===== config.mk =====
export PLATFORM = ihp-sg13g2
export DESIGN_NAME = multicycle_sequencer
export DESIGN_NICKNAME = d
export VERILOG_FILES = /design/src/rtl/multicycle_sequencer.sv
export SDC_FILE = /design/constraint.sdc
export NUM_CORES = 1
export LEC_CHECK = 0
export BUFFER_PORTS_ARGS = -buffer_cell sg13g2_buf_4
export CAP_MARGIN = 20
export CORE_MARGIN = 35
export CORE_UTILIZATION = 55
export DETAILED_ROUTE_END_ITERATION = 10
export GPL_TIMING_DRIVEN = 0
export PLACE_DENSITY_LB_ADDON = 0.1
export SLEW_MARGIN = 20
export SYNTH_ARGS = -nofsm -noshare
export SYNTH_HDL_FRONTEND = slang
export SYNTH_SLANG_ARGS = --single-unit

===== constraint.sdc =====
create_clock -name clk -period 1.27 [get_ports clk]
set_input_delay 0.1905 -clock clk [delete_from_list [all_inputs] [get_ports clk]]
set_output_delay 0.1905 -clock clk [all_outputs]
set_load 0.05 [all_outputs]

===== src/rtl/multicycle_sequencer.sv =====
// Multicycle datapath state sequencer: fetch/decode/execute walk with mem handshake.
// Optional illegal-opcode trap state enabled by defining SEQ_ILLEGAL_TRAP_EN.
module multicycle_sequencer #(
    parameter logic [5:0] OP_LDI  = 6'h10,
    parameter logic [5:0] OP_LD   = 6'h20,
    parameter logic [5:0] OP_STR  = 6'h21,
    parameter logic [5:0] OP_BEQ  = 6'h30,
    parameter logic [5:0] OP_JUMP = 6'h38
) (
    input  logic        clk,
    input  logic        rst,
    input  logic [5:0]  opcode,
    input  logic        mem_ready,
    output logic [3:0]  state,
    output logic        mem_req,
    output logic        ir_write,
    output logic        retire,
`ifdef SEQ_ILLEGAL_TRAP_EN
    output logic        trap,
`endif
    output logic [15:0] retired_count
);

    typedef enum logic [3:0] {
        S_IF      = 4'd0,
        S_RF      = 4'd1,
        S_IMM3    = 4'd2,
        S_ALU_R3  = 4'd3,
        S_ALU_RI3 = 4'd4,
        S_ALU4    = 4'd5,
        S_BRANCH3 = 4'd6,
        S_MEM3    = 4'd7,
        S_LOAD4   = 4'd8,
        S_STORE4  = 4'd9,
        S_LOAD5   = 4'd10,
        S_JUMP3   = 4'd11,
        S_TRAP    = 4'd12
    } state_t;

    state_t st;
    state_t nxt;
    state_t rf_nxt;
    logic   done;
    logic   illegal;

    assign state    = st;
    assign mem_req  = (st == S_IF) || (st == S_LOAD4) || (st == S_STORE4);
    assign ir_write = (st == S_IF) && mem_ready && !rst;

    // Opcode dispatch out of register fetch
    always_comb begin
        rf_nxt  = S_IF;
        illegal = 1'b0;
        if (opcode[5:3] == 3'b000) begin
            rf_nxt = S_ALU_R3;
        end else if (opcode[5:3] == 3'b001) begin
            rf_nxt = S_ALU_RI3;
        end else if (opcode == OP_LDI) begin
            rf_nxt = S_IMM3;
        end else if (opcode == OP_BEQ) begin
            rf_nxt = S_BRANCH3;
        end else if (opcode == OP_LD || opcode == OP_STR) begin
            rf_nxt = S_MEM3;
        end else if (opcode == OP_JUMP) begin
            rf_nxt = S_JUMP3;
        end else begin
            illegal = 1'b1;
`ifdef SEQ_ILLEGAL_TRAP_EN
            rf_nxt  = S_TRAP;
`else
            rf_nxt  = S_IF;
`endif
        end
    end

    always_comb begin
        nxt  = st;
        done = 1'b0;
        case (st)
            S_IF: begin
                if (mem_ready) nxt = S_RF;
            end
            S_RF: begin
                nxt = rf_nxt;
`ifndef SEQ_ILLEGAL_TRAP_EN
                done = illegal;
`endif
            end
            S_ALU_R3, S_ALU_RI3: nxt = S_ALU4;
            S_ALU4, S_IMM3, S_BRANCH3, S_JUMP3, S_LOAD5: begin
                nxt  = S_IF;
                done = 1'b1;
            end
            S_MEM3: nxt = (opcode == OP_LD) ? S_LOAD4 : S_STORE4;
            S_LOAD4: begin
                if (mem_ready) nxt = S_LOAD5;
            end
            S_STORE4: begin
                if (mem_ready) begin
                    nxt  = S_IF;
                    done = 1'b1;
                end
            end
`ifdef SEQ_ILLEGAL_TRAP_EN
            S_TRAP: nxt = S_TRAP;
`endif
            default: nxt = S_IF;
        endcase
    end

    always_ff @(posedge clk) begin
        if (rst) begin
            st            <= S_IF;
            retire        <= 1'b0;
            retired_count <= 16'd0;
`ifdef SEQ_ILLEGAL_TRAP_EN
            trap          <= 1'b0;
`endif
        end else begin
            st     <= nxt;
            retire <= done;
            if (done) retired_count <= retired_count + 16'd1;
`ifdef SEQ_ILLEGAL_TRAP_EN
            trap   <= (nxt == S_TRAP);
`endif
        end
    end

endmodule


## Yosys cells after proc, flatten, opt, wreduce, memory -nomap -nowiden

Index checks and enable logic that the tools add are counted.
W data, S select, Z words.

| storage, ports and cells | value |
|---|---|
| register bits | 21 |
| input bits | 9 |
| output and inout bits | 23 |
| logic and storage cells | 54 |

| operators by class | value |
|---|---|
| add/sub/neg operators | 1 |
| equal/unequal tests | 20 |
| multiplexer cells | 19 |
| reductions and logical operators | 11 |

Operators by type and width:

| cell | number |
|---|---|
| $mux W4 | 9 |
| $eq A6 B6 Y1 const B | 4 |
| $pmux W4 S6 | 1 |
| $add A16 B1 Y16 const B | 1 |
| $eq A4 B3 Y1 const B | 4 |
| $eq A4 B4 Y1 const B | 4 |
| $eq A4 B2 Y1 const B | 2 |
| $mux W1 | 8 |
| $eq A6 B5 Y1 const B | 1 |
| $ne A2 B2 Y1 const B | 3 |
| $reduce_or A5 Y1 | 1 |
| $eq A4 B1 Y1 const B | 1 |
| $logic_not A4 Y1 | 1 |
| $eq A3 B1 Y1 const B | 1 |
| $logic_not A3 Y1 | 1 |
| $logic_or A1 B1 Y1 | 3 |
| $pmux W1 S3 | 1 |
| $reduce_and A3 Y1 | 1 |
| $logic_and A1 B1 Y1 | 2 |
| $reduce_or A2 Y1 | 1 |
| $logic_not A1 Y1 | 1 |

## Longest topological paths before layout

Gate-level depths: netlist of run 1.

| depth | value |
|---|---|
| depth in word-level cells | 8 |
| depth in mapped cells | 8 |

## Worst setup path after synthesis of run 1

No wires, ideal clock.

| timing | value |
|---|---|
| path kind | flip-flop to flip-flop |
| start point | reg st[0] (netlist: state[0]) |
| end point | reg retired_count[6] |
| arrival | 1.170 ns |
| required time | 1.144 ns |
| setup slack | -0.027 ns |
| stages on the path, launching flop included | 9 |
| clock period less this slack | 1.297 ns |
| cell sequence | dfrbpq_1 -> buf_8 -> nor2b_2 -> nand2_1 -> or3_1 -> a21oi_2 -> buf_8 -> nand3_1 -> a21oi_1 |

| on the way | value |
|---|---|
| longest elaborated chain between the ends | 3 |
| elaborated cells between the ends (all ways) | 9 |
| classes of those cells | 7 x eq/ne; 1 x mux; 1 x reduce/logical |

Ends and longest elaborated chain:

| what | line | text |
|---|---|---|
| start: declaration | 40 | `state_t st;` |
| start signal: assignment | 120 | `st <= nxt;` |
| $eq A4 B3 Y1, or another cell as far along | 79 | `case (st)` |
| $reduce_or A5 Y1 | 79 |  |
| $pmux W1 S3 (*) | 79 |  |
| end signal: assignment | 122 | `if (done) retired_count <= retired_count + 16'd1;` |
| end: declaration | 21 | `output logic [15:0] retired_count` |

Mark *: on every way between the ends. The rest lies on a longest branch, timed or not.
A chain may end at the register's enable or synchronous reset.

## Worst setup path after layout of run 1

| timing | value |
|---|---|
| start point | reg st[0] (netlist: state[0]) |
| end point | reg retired_count[10] |

The elaborated chain is that of the path after synthesis.

==> metrics.md, run 1 <==
| Metric | Value |
|---|---|
| Share of the synthesized area in the top cell type | 0.4279 |
| Setup crit start kind | register |
| Vias/cell | 6.143 |
| TNS Setup | -275.0 ps |
| P per Cell Area | 401.1 nW/µm² |
| First-pass GRT wire length | 8906 µm |
| Peak VDD IR | 0.002759 V |
| Clock sink total | 21 |
| Drt initial violations | 128 |
| Vias | 1462 |
| Power share of the combinational group | 0.155 |
| Worst Max-Slew Pin Slew | 180.8 ps |
| DRC | 0 |
| #FFs+latches synth | 21 |
| Slew Viols, Final | 0 |
| Max Clock Skew | 9.891 ps |
| Synth Flop Type | dfrbpq_1 |
| Reg2reg setup slack | -120 ps |
| Hold_sp | rst |
| I/O pins | 32 |
| Status | finished, violations left |
| Max incr delay on CP | 220 ps |
| Reg2reg start | state[0]$_SDFFE_PP0P_ |
| GRT overflow | 0 |
| Routed len/inst | 26.77 µm |
| Hold path depth | 3 |
| CP required | 1330 ps |
| Post-synthesis cell area | 2404 µm² |
| Num CTS Buffers | 5 |
| P_sw | 282.8 µW |
| CP cell instances | buf_8, nor2b_2, nand2_2, or3_1, a21oi_2, buf_8, buf_16, nand3_1, a21oi_1 |
| Net count, final | 246 |
| Max-Cap Viols | 0 |
| ANT cells | 0 |
| Int Pwr | 1083 µW |
| Switch share | 0.2070 |
| Placer Congestion | 0.4969 |
| Clk slew on worst S/H paths | 80 ps |
| Largest net degree at the start of global routing | 9 |
| Share of cells above drive strength 1 | 0.2773 |
| Minimum clock period | 1388 ps |
| Worst R2R Path Depth | 9 |
| Crit-path slowest cell | dfrbpq_2 |
| Final core utilization | 0.8563 |
| DRT Pass-1 Iters | 4 |
| Initial antenna violation count | 0 |
| Static leakage | 0.06635 µW |
| Reg-to-Reg End | retired_count[10]$_SDFFE_PP0P_ |
| Cell taking the most area after synthesis | dfrbpq_1 |
| Clock share of power | 0.180 |
| N_taps | 0 |
| Final setup violation count | 6 |
| Drt total wl | 6371 µm |
| FP Rows | 16 |
| Design area | 3406 µm² |
| Cell with the most instances on the worst path | buf_8 |
| RSZ-0062 raised after global routing | true |
| Top post-synthesis cells by area | dfrbpq_1 43%, xnor2_1 6.0%, a21oi_1 4.9% |
| Antenna-violating nets left | 0 |
| Max-fanout violation count | 0 |
| Fill cell total of the finished layout | 136 |
| Clock tree buffer depth | 2 |
| Hold buffer count at CTS | 0 |
| Total Die Area | 18530 µm² |
| TritonCTS clock tree | built |
| Slew Limit Headroom | 0.9279 |
| Root Driver | buf_2 |
| DPL Wire Length | 4527 µm |
| Count leader, synth | dfrbpq_1 |
| P&R area growth vs syn | 41.66% |
| CORE AREA | 3977 µm² |
| H-tree depth | 2 |
| Number of global-route vias before repair | 1301 |
| Worst min path class | in2reg |
| Cells after Synth | 156 |
| WP buf/inv | 3 |
| Synth cell count leaders | 21 x dfrbpq_1, 15 x nor2_1, 13 x a21oi_1, 12 x nand3_1, 10 x xnor2_1 |
| Violated checks | negative setup slack |
| Sequential share of power | 0.665 |
| Final WS setup | -117.7 ps |
| Final Hold Fails | 0 |
| Cell family with the largest share of critical-path delay | simple AND/OR/NAND/NOR gates |
| Syn Area/Cell | 15.41 µm² |
| CP Max Fanout | 8 |
| Peak Freq | 0.7206 GHz |
| Starting Density | 0.6045 |
| GRT Util Overall | 0.04362 |
| Die width | 136.1 µm |
| Port Buf Inserts | 31 |
| Worst setup path category | reg2reg |
| Area post-placement | 3066 µm² |
| Die span in y | 136.1 µm |
| WHS Endpoint | state[0]$_SDFFE_PP0P_ |
| Worst-skew pair later-pin latency | 200 ps |
| Period utilization | 1.093 |
| Seq/Total Area, Yosys | 0.4279 |
| Worst Path Arrival | 1450 ps |
| Synthesis warning total | 1 |
| Distinct cells, synth | 29 |
| CP Capture Type | register |
| Tot Pwr | 1366 µW |
[placed cells by master (no fill, tap or decap), drive strengths merged, types with 3 or more instances in the layout]
master   n
a21oi   21
xnor2   10
nor3     8
and3     5
nand4    3
dfrbpq  21
nor2    15
nor2b    5
tiehi   21
a21o     6
inv     11
buf     68
o21ai    6
nand2    6
nand3   12
and2     6
or2      5
[cells by family (layout without fill, tap and decap cells)]
group | after synthesis | in the layout | share of synthesized area
AO/OA/AOI/OAI | 36 | 36 | 0.1683
other | 1 | 21 | 0.003019
AND/OR/NAND/NOR | 71 | 71 | 0.2709
buffers and inverters | 17 | 79 | 0.06944
XOR/XNOR | 10 | 10 | 0.06038
flip-flops | 21 | 21 | 0.4279
[power groups by stage]
stage	combinational [µW]	clock (µW)	sequential [µW]
3_3_place_gp	162	0	927
2_1_floorplan	87.3	0	946
4_1_cts	187	243	909
6_report	212	245	909
5_1_grt	226	273	908
3_5_place_dp	173	0	927
[registers in the layout, summed over array words and instances, names as in the netlist]
name and flops:
retired_count 16, state 4, retire 1
[worst reg2reg max path, stage by stage (launching register included)]
cell	delay, ps
dfrbpq_2	220
buf_8	80
nor2b_2	150
nand2_2	80
or3_1	200
a21oi_2	110
buf_8	100
buf_16	70
nand3_1	120
a21oi_1	130
[how the worst max path moves through the flow]
stage | from | end | slack (ps) | cells after the start
after floorplan | state[3]$_SDFFE_PP0P_ | retired_count[6]$_SDFFE_PP0P_ | 0.03 | 8
after global placement | state[0]$_SDFFE_PP0P_ | retired_count[7]$_SDFFE_PP0P_ | 90 | 8
after detailed placement | state[0]$_SDFFE_PP0P_ | retired_count[8]$_SDFFE_PP0P_ | -320 | 10
after CTS | state[1]$_SDFFE_PP0P_ | retired_count[8]$_SDFFE_PP0P_ | 0.2 | 10
after global routing | state[2]$_SDFFE_PP0P_ | retired_count[10]$_SDFFE_PP0P_ | -160 | 10
final | state[0]$_SDFFE_PP0P_ | retired_count[10]$_SDFFE_PP0P_ | -120 | 9
[metrics by stage]
stage | worst slack [ps] | hold WS (ps) | std cells
after global placement | 88.39 | 313.0 | 207
after detailed placement | -323.0 | 320.0 | 216
after global routing | -157.2 | 174.5 | 238
final | -117.7 | 190.9 | 238
after floorplan | 0.02554 | 304.1 | 176
after CTS | 0.2129 | 179.4 | 233
[layer usage]
layer,up-vias,wire (µm),global-route usage
Metal1,700,-,-
Metal2,680,3593,0.1236
Metal3,82,2390,0.05804
Metal4,0,387,0
Metal5,-,0,0
[layout make-up]
class                      instances  area [µm²]  area share
tie                               21       152.4     0.04475
sequential                        21        1032      0.3031
multi-input combinational        117        1225      0.3596
clock inverter                     3       16.33    0.004795
buffer                             6       94.35     0.02770
inverter                           8       43.55     0.01279
timing repair buffer              57       796.5      0.2339
clock buffer                       5       45.36     0.01332
[timing repair]
action,in CTS,in global routing
gates resized for setup,25,7
endpoints found under the hold margin,0,0
setup buffers,10,7
setup endpoints to repair,18,16
pin swaps,11,10
Power figures use the tool's default switching activity.
==> run 2: changes to the inputs <==
Settings changed: BUFFER_PORTS_ARGS -buffer_cell sg13g2_buf_4 to -buffer_cell sg13g2_buf_2, CAP_MARGIN 20 to unset.
==> metrics.md, run 2 (synthesis results as in run 1) <==
| Metric | Value |
|---|---|
| Status | finished clean |
| WL Metal2 | 3153 µm (-12%) |
| Commonest non-fill, non-tap cell in the layout | buf_2 |
| Metal3 wire length | 2167 µm (-9.3%) |
| Largest net degree at the start of global routing | 9 (unchanged) |
| Die width | 136.1 µm (unchanged) |
| Num CTS Buffers | 5 (unchanged) |
| DPL Wire Length | 4224 µm (-6.7%) |
| Placer Congestion | 0.4970 (about the same) |
| Initial antenna violation count | 0 (unchanged) |
| Commonest non-fill, non-tap cells in the layout | 37 x buf_2, 21 x tiehi, 19 x buf_1 |
| Drt total wl | 5590 µm (-12%) |
| Max-fanout violation count | 0 (unchanged) |
| TritonCTS clock tree | built |
| Slew Limit Headroom | 0.9182 (-0.009675) |
| Vias | 1342 (-8.2%) |
| N_taps | 0 (unchanged) |
| DRC | 0 (unchanged) |
| GRT overflow | 0 (unchanged) |
| Peak Freq | 0.7979 GHz (+11%) |
| Routed len/inst | 23.69 µm (-12%) |
| First-pass GRT wire length | 8330 µm (-6.5%) |
| CP Capture Type | output port |
| Starting Density | 0.6045 (unchanged) |
| Power share of the combinational group | 0.144 (-0.011) |
| Worst Max-Slew Pin Slew | 205.0 ps (+24.26 ps) |
| GRT Util Overall | 0.04066 (-0.002955) |
| Post-route insts no fill | 236 (-0.84%) |
| CP Max Fanout | 7 (-1) |
| Die span in y | 136.1 µm (unchanged) |
| Total Die Area | 18530 µm² (unchanged) |
| Share of cells above drive strength 1 | 0.2924 (+0.01506) |
| Drt initial violations | 117 (-8.6%) |
| FP Rows | 16 (unchanged) |
| Worst-skew pair later-pin latency | 200 ps (about the same) |
| Max Clock Skew | 7.657 ps (-2.234 ps) |
| Worst Path Arrival | 1060 ps (-390 ps) |
| Setup crit start kind | register |
| Tot Pwr | 1341 µW (-1.9%) |
| P&R area growth vs syn | 32.15% |
| Static leakage | 0.07396 µW (+11%) |
| Port Buf Inserts | 31 (unchanged) |
| RSZ-0062 raised after global routing | true |
| H-tree depth | 2 (unchanged) |
| DRT Pass-1 Iters | 4 (unchanged) |
| Vias/cell | 5.686 (-7.4%) |
| ANT cells | 0 (unchanged) |
| Peak VDD IR | 0.004297 V (+56%) |
| Clk slew on worst S/H paths | 70 ps (about the same) |
| Final WS setup | 16.74 ps (+134.4 ps) |
| Area post-placement | 2898 µm² (-5.5%) |
| Top reg by flops | retired_count |
| Root Driver | buf_2 |
| P_sw | 271.8 µW (-3.9%) |
| Clock sink total | 21 (unchanged) |
| Period utilization | 0.9868 (-0.1058) |
| Clock share of power | 0.177 (-0.003) |
| Int Pwr | 1069 µW (-1.3%) |
| Design area | 3177 µm² (-6.7%) |
| I/O pins | 32 (unchanged) |
| Antenna-violating nets left | 0 (unchanged) |
| Net count, final | 244 (-0.81%) |
| Max reg flops | 16 (unchanged) |
| Slew Viols, Final | 0 (unchanged) |
| Minimum clock period | 1253 ps (-134.4 ps) |
| Clock tree buffer depth | 2 (unchanged) |
| Final setup violation count | 0 (-6) |
| WL Metal4 | 269 µm (-30%) |
| Pre-CTS setup slack | -316.8 ps (+6.182 ps) |
| CORE AREA | 3977 µm² (unchanged) |
| Worst min path class | in2reg |
| Worst setup path category | reg2out |
| Sequential share of power | 0.679 (+0.014) |
| CP required | 1080 ps (-250 ps) |
| Max-Cap Viols | 0 (unchanged) |
| Number of global-route vias before repair | 1258 (-3.3%) |
| Final core utilization | 0.7988 (-0.05748) |
| Placed insts | 216 (unchanged) |
| P per Cell Area | 422.0 nW/µm² (+5.2%) |
| Top sig layer | Metal4 |
| Final Hold Fails | 0 (unchanged) |
| Switch share | 0.2028 (-0.004292) |
[run 2: cell types whose count changed in the layout (fill, tap and decap cells not counted), moves of 2 or more]
cell,previous run,this run
buf_16,2,0
buf_1,21,19
buf_2,6,37
dfrbpq_2,2,4
dfrbpq_1,19,17
buf_4,31,1
[run 2: final timing paths]
kind	slack, ps	from	cells past startpoint	to
setup / recovery	20	state[2]$_SDFFE_PP0P_	6	ir_write
hold / removal	210	rst	3	state[0]$_SDFFE_PP0P_
setup reg to reg	40	state[2]$_SDFFE_PP0P_	9	retired_count[10]$_SDFFE_PP0P_
hold reg to reg	330	retired_count[15]$_SDFFE_PP0P_	2	retired_count[15]$_SDFFE_PP0P_
[run 2: critical path, stage by stage, from the launching register on]
cell and delay [ps]:
dfrbpq_2 200, buf_2 80, buf_8 80, or2_2 170, nor3_2 90, and2_1 140, buf_8 100
[run 2: power groups by stage]
| stage | sequential (µW) | combinational, µW | clock, µW |
|---|---|---|---|
| 2_1_floorplan | 946 | 87.3 | 0 |
| 3_3_place_gp | 926 | 148 | 0 |
| 3_5_place_dp | 927 | 158 | 0 |
| 4_1_cts | 909 | 173 | 243 |
| 5_1_grt | 908 | 207 | 269 |
| 6_report | 910 | 193 | 237 |
[run 2: final cells by class]
type	count	area, µm²
Multi-Input combinational cell	117	1228
Sequential cell	21	1036
Clock inverter	3	16.33
Clock buffer	5	45.36
Buffer	5	61.69
Tie cell	21	152.4
Fill cell	155	800.2
Inverter	8	43.55
Timing Repair Buffer	56	593.3
[run 2: repair_timing]
item	CTS	global route
hold buffers	0	0
endpoints found under the hold margin	0	0
resized for setup	25	10
pin swaps	11	11
setup buffers	9	7
setup endpoints to repair	18	14
[run 2: metal layers]
layer,global-route usage,up-vias
Metal5,0,-
Metal1,-,695
Metal3,0.05687,59
Metal2,0.1107,588
Metal4,0.0009886,0
[run 2: metrics by stage]
step,TNS [ps],hold WS [ps]
floorplan,0,304.1
global placement,0,310.4
detailed placement,-3401,314.9
CTS,0,196.8
global route,-79.29,198.2
finish,0,214.6
